### config.mk
export PLATFORM = ihp-sg13g2
export DESIGN_NAME = alu_arbiter
export DESIGN_NICKNAME = d
export VERILOG_FILES = /design/src/rtl/alu_arbiter.sv
export SDC_FILE = /design/constraint.sdc
export NUM_CORES = 1
export LEC_CHECK = 0
export ABC_AREA = 1
export BUFFER_PORTS_ARGS = -buffer_cell sg13g2_buf_2
export CORE_ASPECT_RATIO = 0.5
export CORE_UTILIZATION = 30
export DETAILED_ROUTE_END_ITERATION = 10
export SLEW_MARGIN = 10
export SYNTH_ARGS = -nofsm -noshare
export SYNTH_HDL_FRONTEND = slang
export SYNTH_SLANG_ARGS = --single-unit
export TNS_END_PERCENT = 30
### constraint.sdc
create_clock -name clk_i -period 2.8 [get_ports clk_i]
set_input_delay 0.28 -clock clk_i [delete_from_list [all_inputs] [get_ports clk_i]]
set_output_delay 0.28 -clock clk_i [all_outputs]
set_load 0.1 [all_outputs]
### src/rtl/alu_arbiter.sv
// Round-robin arbiter sharing one combinational ALU between two requesters.
// Define ALU_ARB_FIXED_PRIO_EN for fixed priority (port 0 wins); default build is round-robin.
module alu_arbiter #(
  parameter int unsigned    WIDTH   = 32,
  parameter int unsigned    OPW     = 4,
  parameter logic [OPW-1:0] IDLE_OP = 4'b1001
) (
  input  logic             clk_i,
  input  logic             rst_i,
  // Port 0: execute stage
  input  logic             req0_valid_i,
  output logic             req0_ready_o,
  input  logic [WIDTH-1:0] req0_a_i,
  input  logic [WIDTH-1:0] req0_b_i,
  input  logic [OPW-1:0]   req0_op_i,
  output logic             rsp0_valid_o,
  input  logic             rsp0_ready_i,
  output logic [WIDTH-1:0] rsp0_c_o,
  output logic             rsp0_zero_o,
  // Port 1: address/branch unit
  input  logic             req1_valid_i,
  output logic             req1_ready_o,
  input  logic [WIDTH-1:0] req1_a_i,
  input  logic [WIDTH-1:0] req1_b_i,
  input  logic [OPW-1:0]   req1_op_i,
  output logic             rsp1_valid_o,
  input  logic             rsp1_ready_i,
  output logic [WIDTH-1:0] rsp1_c_o,
  output logic             rsp1_zero_o,
  // Shared ALU
  output logic [WIDTH-1:0] alu_a_o,
  output logic [WIDTH-1:0] alu_b_o,
  output logic [OPW-1:0]   alu_op_o,
  input  logic [WIDTH-1:0] alu_c_i,
  input  logic             alu_zero_i
);

  localparam logic [1:0] StIdle  = 2'd0;
  localparam logic [1:0] StSetup = 2'd1;
  localparam logic [1:0] StExec  = 2'd2;
  localparam logic [1:0] StResp  = 2'd3;

  logic [1:0]       state_q, state_d;
  logic             gnt_q, gnt_d;
  logic [WIDTH-1:0] a_q, a_d;
  logic [WIDTH-1:0] b_q, b_d;
  logic [OPW-1:0]   op_q, op_d;

  logic             rsp0_valid_q, rsp0_valid_d;
  logic [WIDTH-1:0] rsp0_c_q, rsp0_c_d;
  logic             rsp0_zero_q, rsp0_zero_d;
  logic             rsp1_valid_q, rsp1_valid_d;
  logic [WIDTH-1:0] rsp1_c_q, rsp1_c_d;
  logic             rsp1_zero_q, rsp1_zero_d;

  logic             any_valid;
  logic             win_id;
  logic             accept;
  logic             rsp_hs;
  logic [WIDTH-1:0] cap_c;

  assign any_valid = req0_valid_i | req1_valid_i;

`ifdef ALU_ARB_FIXED_PRIO_EN
  always_comb begin
    win_id = ~req0_valid_i;
  end
`else
  // Pointer holds the id granted last; it loses a tie.
  logic last_q, last_d;

  always_comb begin
    if (req0_valid_i && req1_valid_i) begin
      win_id = ~last_q;
    end else begin
      win_id = ~req0_valid_i;
    end
  end

  always_comb begin
    last_d = last_q;
    if (accept) begin
      last_d = win_id;
    end
  end

  always_ff @(posedge clk_i) begin
    if (rst_i) begin
      last_q <= 1'b1;
    end else begin
      last_q <= last_d;
    end
  end
`endif

  // Ready is gated by reset so nothing is accepted in the reset cycle.
  assign accept       = (state_q == StIdle) && !rst_i && any_valid;
  assign req0_ready_o = accept && !win_id;
  assign req1_ready_o = accept && win_id;

  assign rsp_hs = gnt_q ? rsp1_ready_i : rsp0_ready_i;

  // An IDLE_OP request never changes the opcode, so its result is defined as zero.
  assign cap_c = (op_q == IDLE_OP) ? '0 : alu_c_i;

  always_comb begin
    state_d      = state_q;
    gnt_d        = gnt_q;
    a_d          = a_q;
    b_d          = b_q;
    op_d         = op_q;
    rsp0_valid_d = rsp0_valid_q;
    rsp0_c_d     = rsp0_c_q;
    rsp0_zero_d  = rsp0_zero_q;
    rsp1_valid_d = rsp1_valid_q;
    rsp1_c_d     = rsp1_c_q;
    rsp1_zero_d  = rsp1_zero_q;

    unique case (state_q)
      StIdle: begin
        if (accept) begin
          state_d = StSetup;
          gnt_d   = win_id;
          a_d     = win_id ? req1_a_i : req0_a_i;
          b_d     = win_id ? req1_b_i : req0_b_i;
          op_d    = win_id ? req1_op_i : req0_op_i;
        end
      end
      StSetup: begin
        state_d = StExec;
      end
      StExec: begin
        state_d = StResp;
        if (gnt_q) begin
          rsp1_valid_d = 1'b1;
          rsp1_c_d     = cap_c;
          rsp1_zero_d  = alu_zero_i;
        end else begin
          rsp0_valid_d = 1'b1;
          rsp0_c_d     = cap_c;
          rsp0_zero_d  = alu_zero_i;
        end
      end
      StResp: begin
        if (rsp_hs) begin
          state_d = StIdle;
          if (gnt_q) begin
            rsp1_valid_d = 1'b0;
          end else begin
            rsp0_valid_d = 1'b0;
          end
        end
      end
      default: begin
        state_d = StIdle;
      end
    endcase
  end

  always_ff @(posedge clk_i) begin
    if (rst_i) begin
      state_q      <= StIdle;
      gnt_q        <= 1'b0;
      a_q          <= '0;
      b_q          <= '0;
      op_q         <= IDLE_OP;
      rsp0_valid_q <= 1'b0;
      rsp0_c_q     <= '0;
      rsp0_zero_q  <= 1'b0;
      rsp1_valid_q <= 1'b0;
      rsp1_c_q     <= '0;
      rsp1_zero_q  <= 1'b0;
    end else begin
      state_q      <= state_d;
      gnt_q        <= gnt_d;
      a_q          <= a_d;
      b_q          <= b_d;
      op_q         <= op_d;
      rsp0_valid_q <= rsp0_valid_d;
      rsp0_c_q     <= rsp0_c_d;
      rsp0_zero_q  <= rsp0_zero_d;
      rsp1_valid_q <= rsp1_valid_d;
      rsp1_c_q     <= rsp1_c_d;
      rsp1_zero_q  <= rsp1_zero_d;
    end
  end

  // Operand registers load on accept, so the ALU sees them from SETUP onward.
  assign alu_a_o  = a_q;
  assign alu_b_o  = b_q;
  assign alu_op_o = (state_q == StExec) ? op_q : IDLE_OP;

  assign rsp0_valid_o = rsp0_valid_q;
  assign rsp0_c_o     = rsp0_c_q;
  assign rsp0_zero_o  = rsp0_zero_q;
  assign rsp1_valid_o = rsp1_valid_q;
  assign rsp1_c_o     = rsp1_c_q;
  assign rsp1_zero_o  = rsp1_zero_q;

endmodule

==> results of run 1 <==
## where the power goes
group	internal, mW	switching (mW)
clock network	2.54	0.879
logic	0.237	0.749
registers	2.88	0.0511
## registers in the layout, summed over array words and instances (netlist names), 2 cells and up
name      cells
alu_a_o      32
alu_b_o      32
rsp0_c_o     32
rsp1_c_o     32
op_q          4
state_q       2
## synth_stat cells (all sizes together)
| library cell | number |
|---|---|
| nand2 | 245 |
| dfrbpq | 140 |
| a21oi | 138 |
| o21ai | 134 |
| inv | 80 |
| buf | 64 |
| nor2 | 9 |
| nand3 | 5 |
| nand2b | 2 |
| nor3 | 2 |
| nand4 | 1 |
| tiehi | 1 |
## worst max-delay path: cells and delay by family (launching register included)
family / cells / cell delay (ps)
simple gates: 3 / 510
flops: 1 / 220
buf+inv: 1 / 280
## final timing paths
path / startpoint / to / cells after the start
setup / recovery: state_q[1] / req0_ready_o / 4
hold / removal: req1_op_i[0] / op_q[0] / 3
setup reg to reg: state_q[1] / rsp1_c_o[6] / 9
hold reg to reg: alu_b_o[0] / alu_b_o[0] / 2
## stage by stage
stage | instance area, µm² | power (mW) | utilization
2_1_floorplan | 13850 | 3.680 | -
3_3_place_gp | 16420 | 3.929 | 0.3910
3_5_place_dp | 16420 | 3.940 | 0.3910
4_1_cts | 18710 | 7.386 | 0.4455
5_1_grt | 18710 | 7.570 | 0.4455
6_report | 18710 | 7.345 | 0.4455
## cells by family (layout without fill, tap and decap cells)
| family | Yosys count | count (layout) | share of synthesized area |
|---|---|---|---|
| other | 1 | 140 | 0.0005651 |
| buffers and inverters | 144 | 544 | 0.1074 |
| and+or+nand+nor | 264 | 264 | 0.1519 |
| AOI/OAI and AO/OA | 272 | 272 | 0.2061 |
| DFF | 140 | 140 | 0.5340 |
## layer usage
layer,share of wire,global-route usage,vias up
Metal1,-,-,3693
Metal2,0.67,0.2324,3112
Metal3,0.28,0.07906,191
Metal4,0.043,0.001221,0
Metal5,0,0,-
## final cells by class
type                       instances  area, µm²
inverter                          80      453.6
clock buffer                      49       2223
clock inverter                    12      65.32
multi-input combinational        536       4598
timing repair buffer             403       3493
sequential                       140       6858
tie                              140       1016
fill                            2556      23280
==> flow_metrics.tcl, run 1 <==
set metrics [dict create \
    cts_hold_buf 0 \
    tns_ps 0 \
    rsz0062_at_grt "no" \
    ys.warnings.count 1 \
    dr_wl_metal3_um 9698 \
    coreArea_um2 41990 \
    min_path_type "input port to flop" \
    port_buffers 312 \
    die_y_um 181.3 \
    path_clk_slew_ps 20 \
    clock_sinks 140 \
    holdWs_ps 186.2 \
    die_x_um 327.6 \
    wl_metal2_um 22950 \
    grt_first_pass_wirelength_um 51000 \
    status "complete, but fails checks" \
    crit_fanout 6 \
    place_inst 1299 \
    wl_per_cell_um 25.09 \
    grt_max_degree 17 \
    grt_pass1_vias 6912 \
    clk_latency_ps 290 \
    drt_iter0_drc 506 \
    finalHoldViolCount 0 \
    maxCapViolCount 0 \
    path_common_cell "nor2_1" \
    r2r_slack_ps 1230 \
    violations "max-fanout violations" \
    drv_fanout 1 \
    final_common_cell "buf_2" \
    ys_ff_latch 140 \
    setup.worst_path.class "flop to output pin" \
    cts_setup_buffers 0 \
    ios 313 \
    root_buffer "buf_16" \
    p_per_area_nw_per_um2 392.6 \
    synth_top_area_share 0.5340 \
    cts_buffer_depth 3 \
    finalSetupViolCount 0 \
    fin_crit_sh 0.5637 \
    cts_tree "done" \
    antenna_left 0 \
    fmax_mhz 633.5 \
    finClkSkew_ps 4.870 \
    dr_wl_metal4_um 1481 \
    layout.nets 1525 \
    num_vias 6996 \
    ys_top_cells_by_area "dfrbpq_1 53%, nand2_1 14%, o21ai_1 9.5%, a21oi_1 7.4%, a21oi_2 3.7%" \
    slowest_delay_ps 280 \
    fin_ws_ps 1222 \
    cts_resized 0 \
    syn_inst 821 \
    drv_slew 0 \
    worstPathCellList "nor2_1 -> nand2_1 -> nor2_1 -> buf_2" \
    worst_ep_required_time_ps 2520 \
    synthDistinctLibCells 21 \
    p_leak_nw 1583 \
    relSlewSlack 0.8813 \
    drc 0 \
    ys_seq_area_frac 0.5340 \
    max_slew.worst_pin.slew_ps 297.5 \
    wirelength_um 34130 \
    synthToLayoutAreaGrowth_pct 45.66 \
    arrival_ps 1300 \
    synth_area_um2 12840 \
    start_kind "flop" \
    slowest_stage "buf_2" \
    htree_levels 5 \
    ir_drop_mv 14.11 \
    cp-end-kind "output pin" \
    yosysTopAreaCell "dfrbpq_1" \
    row_count 38 \
    antennaDiodeCount 0 \
    grt_overflow 0 \
    layout_common_cells "313 x buf_2, 244 x nand2_1, 140 x dfrbpq_1, 140 x tiehi, 134 x o21ai_1" \
    cts_buffers 49 \
    drtPass1Iterations 5 \
    dpl_worst_slack_ps 1044 \
    place.gp.congestion 0.4507 \
    synth.avg_cell_area_um2 15.64 \
    initial_core_util 0.3059 \
    hpwl_um 28320 \
    via_per_inst 5.144 \
    stdcell_count 1360 \
    die-area_um2 59390 \
    grt_use_total 0.07396 \
    min_period_ps 1578 \
    drive_above_1_share 0.2963 \
    nWellTaps 0 \
    antenna_found_initial 0 \
]
Note: power is estimated with default switching activity, not from simulation.
==> run 2: changes to the inputs <==
==> constraint.sdc (replaced) <==
create_clock -name clk_i -period 1.5 [get_ports clk_i]
set_input_delay 0.15 -clock clk_i [delete_from_list [all_inputs] [get_ports clk_i]]
set_output_delay 0.15 -clock clk_i [all_outputs]
set_load 0.1 [all_outputs]
==> flow_metrics.tcl, run 2 (synthesis results as in run 1) <==
set metrics [dict create \
    p_sw_mw 3.166 \
    die_y_um 181.3 \
    grtUsagemetal3 0.08003 \
    drv_slew 0 \
    place.gp.congestion 0.4520 \
    row_count 38 \
    wirelength_um 35200 \
    ios 313 \
    grt_use_metal4 0.0002155 \
    hold-path-cell-count 3 \
    num_vias 7054 \
    finClkSkew_ps 16.88 \
    combPwrFrac 0.138 \
    r2r_start "state_q[1]" \
    port_buffers 312 \
    r2r_slack_ps 210 \
    drc 0 \
    min_period_ps 1357 \
    maxCapViolCount 0 \
    tns_ps 0 \
    max_slew.worst_pin.slew_ps 260.3 \
    coreArea_um2 41990 \
    stdcell_count 1374 \
    drv_fanout 1 \
    via_per_inst 5.134 \
    die-area_um2 59390 \
    grt_first_pass_wirelength_um 52500 \
    worst_ep_required_time_ps 1350 \
    post_dp_cell_area_um2 16670 \
    cts_setup_buffers 0 \
    finalHoldViolCount 0 \
    p_int_mw 10.61 \
    relSlewSlack 0.8962 \
    setup.worst_path.class "flop to output pin" \
    p_seq_frac 0.398 \
    finalSetupViolCount 0 \
    antenna_left 0 \
    final_common_cell "buf_2" \
    antennaDiodeCount 0 \
    initial_core_util 0.3059 \
    cts_buffer_depth 3 \
    wl_per_cell_um 25.62 \
    place_inst 1313 \
    reg2reg_to "rsp0_c_o[14]" \
    clk_latency_ps 290 \
    clkPwrFrac 0.464 \
    antenna_found_initial 0 \
    crit_fanout 5 \
    busiest_layer "Metal2" \
    grt_use_total 0.07625 \
    die_x_um 327.6 \
    fin_crit_sh 0.9044 \
    drt_iter0_drc 431 \
    clock_sinks 140 \
    arrival_ps 1210 \
    synthToLayoutAreaGrowth_pct 47.64 \
    grt_max_degree 17 \
    violations "max-fanout violations" \
    path_clk_slew_ps 20 \
    layout_common_cells "320 x buf_2, 244 x nand2_1, 140 x dfrbpq_1, 140 x tiehi, 134 x o21ai_1" \
    swShare 0.2298 \
    cts_tree "done" \
    whs_endpoint "rsp1_c_o[20]" \
    cts_buffers 49 \
    ir_drop_mv 11.85 \
    cp-end-kind "output pin" \
    start_kind "flop" \
    status "complete, but fails checks" \
    cts_hold_buf 0 \
    hp-start "alu_c_i[20]" \
    ff2ff_path_depth 8 \
    p_leak_nw 1570 \
    cts_resized 0 \
    power_mw 13.78 \
    drtPass1Iterations 4 \
    hpwl_um 29400 \
    fmax_mhz 737.2 \
    grt_overflow 0 \
    grt_util_metal2 0.2426 \
    htree_levels 5 \
    nWellTaps 0 \
    grt_pass1_vias 6925 \
    design_area_um2 18960 \
    rsz0062_at_grt "no" \
    root_buffer "buf_16" \
    p_per_area_nw_per_um2 726.7 \
    layout.nets 1539 \
    final_util 0.4516 \
    min_path_type "input port to flop" \
    drive_above_1_share 0.3035 \
]
run 2: cell count changes in the layout (fill, tap and decap cells not counted):
cell,previous run,this run
buf_2,313,320
buf_16,49,51
buf_4,0,2
buf_8,0,3
run 2: worst max path at each step:
stage | end | slack [ps] | from | depth (start not counted)
global route | req0_ready_o | 40 | state_q[1] | 4
floorplan | op_q[0] | 30 | state_q[1] | 6
detailed placement | alu_b_o[6] | 170 | req1_valid_i | 9
CTS | req0_ready_o | 100 | state_q[1] | 4
finish | req0_ready_o | 140 | state_q[1] | 4
global placement | alu_b_o[9] | 240 | req1_valid_i | 9
run 2: layout make-up:
type | instances | area, µm²
clock buffers | 49 | 2223
inverters | 80 | 453.6
clock inverters | 12 | 65.32
tie cells | 140 | 1016
repair buffers | 417 | 3747
fillers | 2554 | 23030
multi-input cells | 536 | 4598
flip-flops and latches | 140 | 6858
run 2: power groups by stage:
stage                     registers, mW  logic (mW)  clock network, mW
after floorplan                    6.23       0.640                  0
after global placement             5.51        1.88                  0
after detailed placement           5.51        1.90                  0
after CTS                          5.48        1.91               6.46
after global routing               5.50        2.04               6.65
final                              5.48        1.90               6.40
run 2: through the flow:
| stage | hold slack [ps] | setup slack [ps] |
|---|---|---|
| after floorplan | 267.0 | 31.52 |
| after global placement | 292.2 | 236.3 |
| after detailed placement | 296.0 | 173.6 |
| after CTS | 36.50 | 98.37 |
| after global routing | 0.6619 | 44.46 |
| final | 53.88 | 143.5 |
run 2: worst max-delay path, cell delays in order (launching register included):
cell	delay [ps]
dfrbpq_1	230
nor2_1	120
nand2_1	160
nor2_1	260
buf_16	160
run 2: layer usage:
layer	vias up	part of all wire	routed length, µm
Metal3	174	0.28	9817
Metal1	3721	-	-
Metal4	0	0.033	1178
Metal2	3159	0.69	24210
Metal5	-	0	0
==> run 3: changes to the inputs <==
--- a/config.mk
+++ b/config.mk
@@ -7,9 +7,9 @@
 export LEC_CHECK = 0
 export ABC_AREA = 1
 export BUFFER_PORTS_ARGS = -buffer_cell sg13g2_buf_2
-export CORE_ASPECT_RATIO = 0.5
 export CORE_UTILIZATION = 30
 export DETAILED_ROUTE_END_ITERATION = 10
+export REMOVE_ABC_BUFFERS = 1
 export SLEW_MARGIN = 10
 export SYNTH_ARGS = -nofsm -noshare
 export SYNTH_HDL_FRONTEND = slang
==> flow_metrics.tcl, run 3 (synthesis results as in run 1) <==
set metrics [dict create \
    cts_setup_buffers 0 \
    fin_ws_ps 157.1 \
    arrival_ps 1590 \
    hpwl_um 27960 \
    setup.worst_path.class "flop to flop" \
    grt_max_degree 17 \
    path_clk_slew_ps 20 \
    drtPass1Iterations 4 \
    final_common_cell "buf_2" \
    regArea_um2 6858 \
    fill_cells 2594 \
    multiInputGateArea_um2 4605 \
    die-area_um2 58520 \
    layout_common_cells "321 x buf_2, 243 x nand2_1, 140 x dfrbpq_1, 140 x tiehi, 134 x o21ai_1" \
    antennaDiodeCount 0 \
    clock_sinks 140 \
    holdWs_ps 8.383 \
    die_x_um 241.9 \
    crit_path_end "op_q[3]" \
    start_kind "flop" \
    r2r_start "state_q[1]" \
    p_leak_nw 1565 \
    p_sw_mw 2.912 \
    p_int_mw 9.115 \
    die_y_um 241.9 \
    reg2reg_to "op_q[3]" \
    drv_slew 0 \
    max_slew.worst_pin.slew_ps 248.8 \
    antenna_left 0 \
    ff2ff_path_depth 7 \
    status "complete, but fails checks" \
    dpl_worst_slack_ps 207.3 \
    ir_drop_mv 10.31 \
    violations "max-fanout violations" \
    nWellTaps 0 \
    grt_use_total 0.07742 \
    grt_pass1_vias 7452 \
    clkPwrFrac 0.379 \
    synthToLayoutAreaGrowth_pct 47.64 \
    drt_iter0_drc 253 \
    drc 0 \
    clk_latency_ps 370 \
    combPwrFrac 0.166 \
    min_path_type "input port to flop" \
    coreArea_um2 42130 \
    rsz0062_at_grt "no" \
    p_per_area_nw_per_um2 634.4 \
    worstSetupStartpoint "state_q[1]" \
    cts_buffer_depth 3 \
    finalHoldViolCount 0 \
    via_per_inst 4.959 \
    root_buffer "buf_8" \
    grt_overflow 0 \
    crit_fanout 6 \
    p_seq_frac 0.455 \
    port_buffers 312 \
    r2r_slack_ps 160 \
    finClkSkew_ps 4.874 \
    cts_buffers 49 \
    drive_above_1_share 0.3013 \
    drv_fanout 1 \
    place.gp.congestion 0.6068 \
    relSlewSlack 0.9008 \
    num_vias 7012 \
    row_count 54 \
    worst_ep_required_time_ps 1740 \
    ios 313 \
    htree_levels 5 \
    layout.nets 1579 \
    maxCapViolCount 0 \
    min_period_ps 1343 \
    wl_per_cell_um 24.70 \
    initial_core_util 0.3048 \
    cts_tree "done" \
    swShare 0.2421 \
    fin_crit_sh 0.8953 \
    wirelength_um 34930 \
    fmax_mhz 744.7 \
    cp-end-kind "flop" \
    finalSetupViolCount 0 \
    antenna_found_initial 0 \
    grt_first_pass_wirelength_um 51890 \
]
==> run 3: cell types whose count changed in the layout (fill, tap and decap cells not counted), sizes merged <==
| cell | delta |
|---|---|
| buf | +3 |
| dlygate4sd3 | +37 |
==> run 3: power by group through the flow <==
stage | Sequential, mW | Clock [mW] | Combinational [mW]
2_1_floorplan | 6.23 | 0 | 0.540
3_3_place_gp | 5.50 | 0 | 1.91
3_5_place_dp | 5.51 | 0 | 1.92
4_1_cts | 5.47 | 4.63 | 1.99
5_1_grt | 5.49 | 4.83 | 2.13
6_report | 5.47 | 4.56 | 2.00
==> run 3: routing by layer <==
metal / vias up / GRT usage / wire length [µm]
Metal5: - / 0 / 0
Metal1: 3803 / - / -
Metal4: 0 / 0.001046 / 576
Metal3: 78 / 0.1425 / 17660
Metal2: 3131 / 0.1677 / 16690
==> run 3: area by class of cell <==
| class | count | share of cell area |
|---|---|---|
| inverters | 80 | 0.02402 |
| multi-input cells | 536 | 0.2429 |
| repair buffers | 457 | 0.2350 |
| tie cells | 140 | 0.05359 |
| flip-flops and latches | 140 | 0.3617 |
| clock buffers | 49 | 0.07933 |
| clock inverters | 12 | 0.003445 |
==> run 3: timing repair <==
item                                    in CTS  in global routing
hold endpoints to repair                    61                  0
endpoints found under the setup margin       1                  3
hold buffers                                37                  0
gates resized for setup                      1                  2
==> run 3: metrics by stage <==
stage	setup TNS [ps]	power (mW)	util	std cells	instance area, µm²
floorplan	-87680	6.769	-	896	12930
global placement	0	7.416	0.3982	1316	16780
detailed placement	0	7.430	0.3982	1316	16780
CTS	0	12.09	0.4499	1414	18960
global route	0	12.45	0.4500	1414	18960
finish	0	12.03	0.4500	1414	18960
==> run 3: worst min path at each step <==
| stage | from | end | slack [ps] | cells past startpoint |
|---|---|---|---|---|
| floorplan | rst_i | alu_a_o[0] | 200 | 1 |
| global placement | rsp1_valid_o | rsp1_valid_o | 290 | 2 |
| detailed placement | alu_b_o[11] | alu_b_o[11] | 300 | 2 |
| CTS | rst_i | alu_b_o[21] | 2 | 2 |
| global route | rst_i | alu_b_o[17] | 5 | 2 |
| finish | rst_i | alu_b_o[17] | 8 | 2 |
==> run 3: critical path, cell delays in order, from the launching register on <==
cell	delay, ps
dfrbpq_1	220
nor2_1	120
nand2_2	130
buf_8	120
buf_1	100
o21ai_1	50
nand3_1	90
dlygate4sd3_1	380
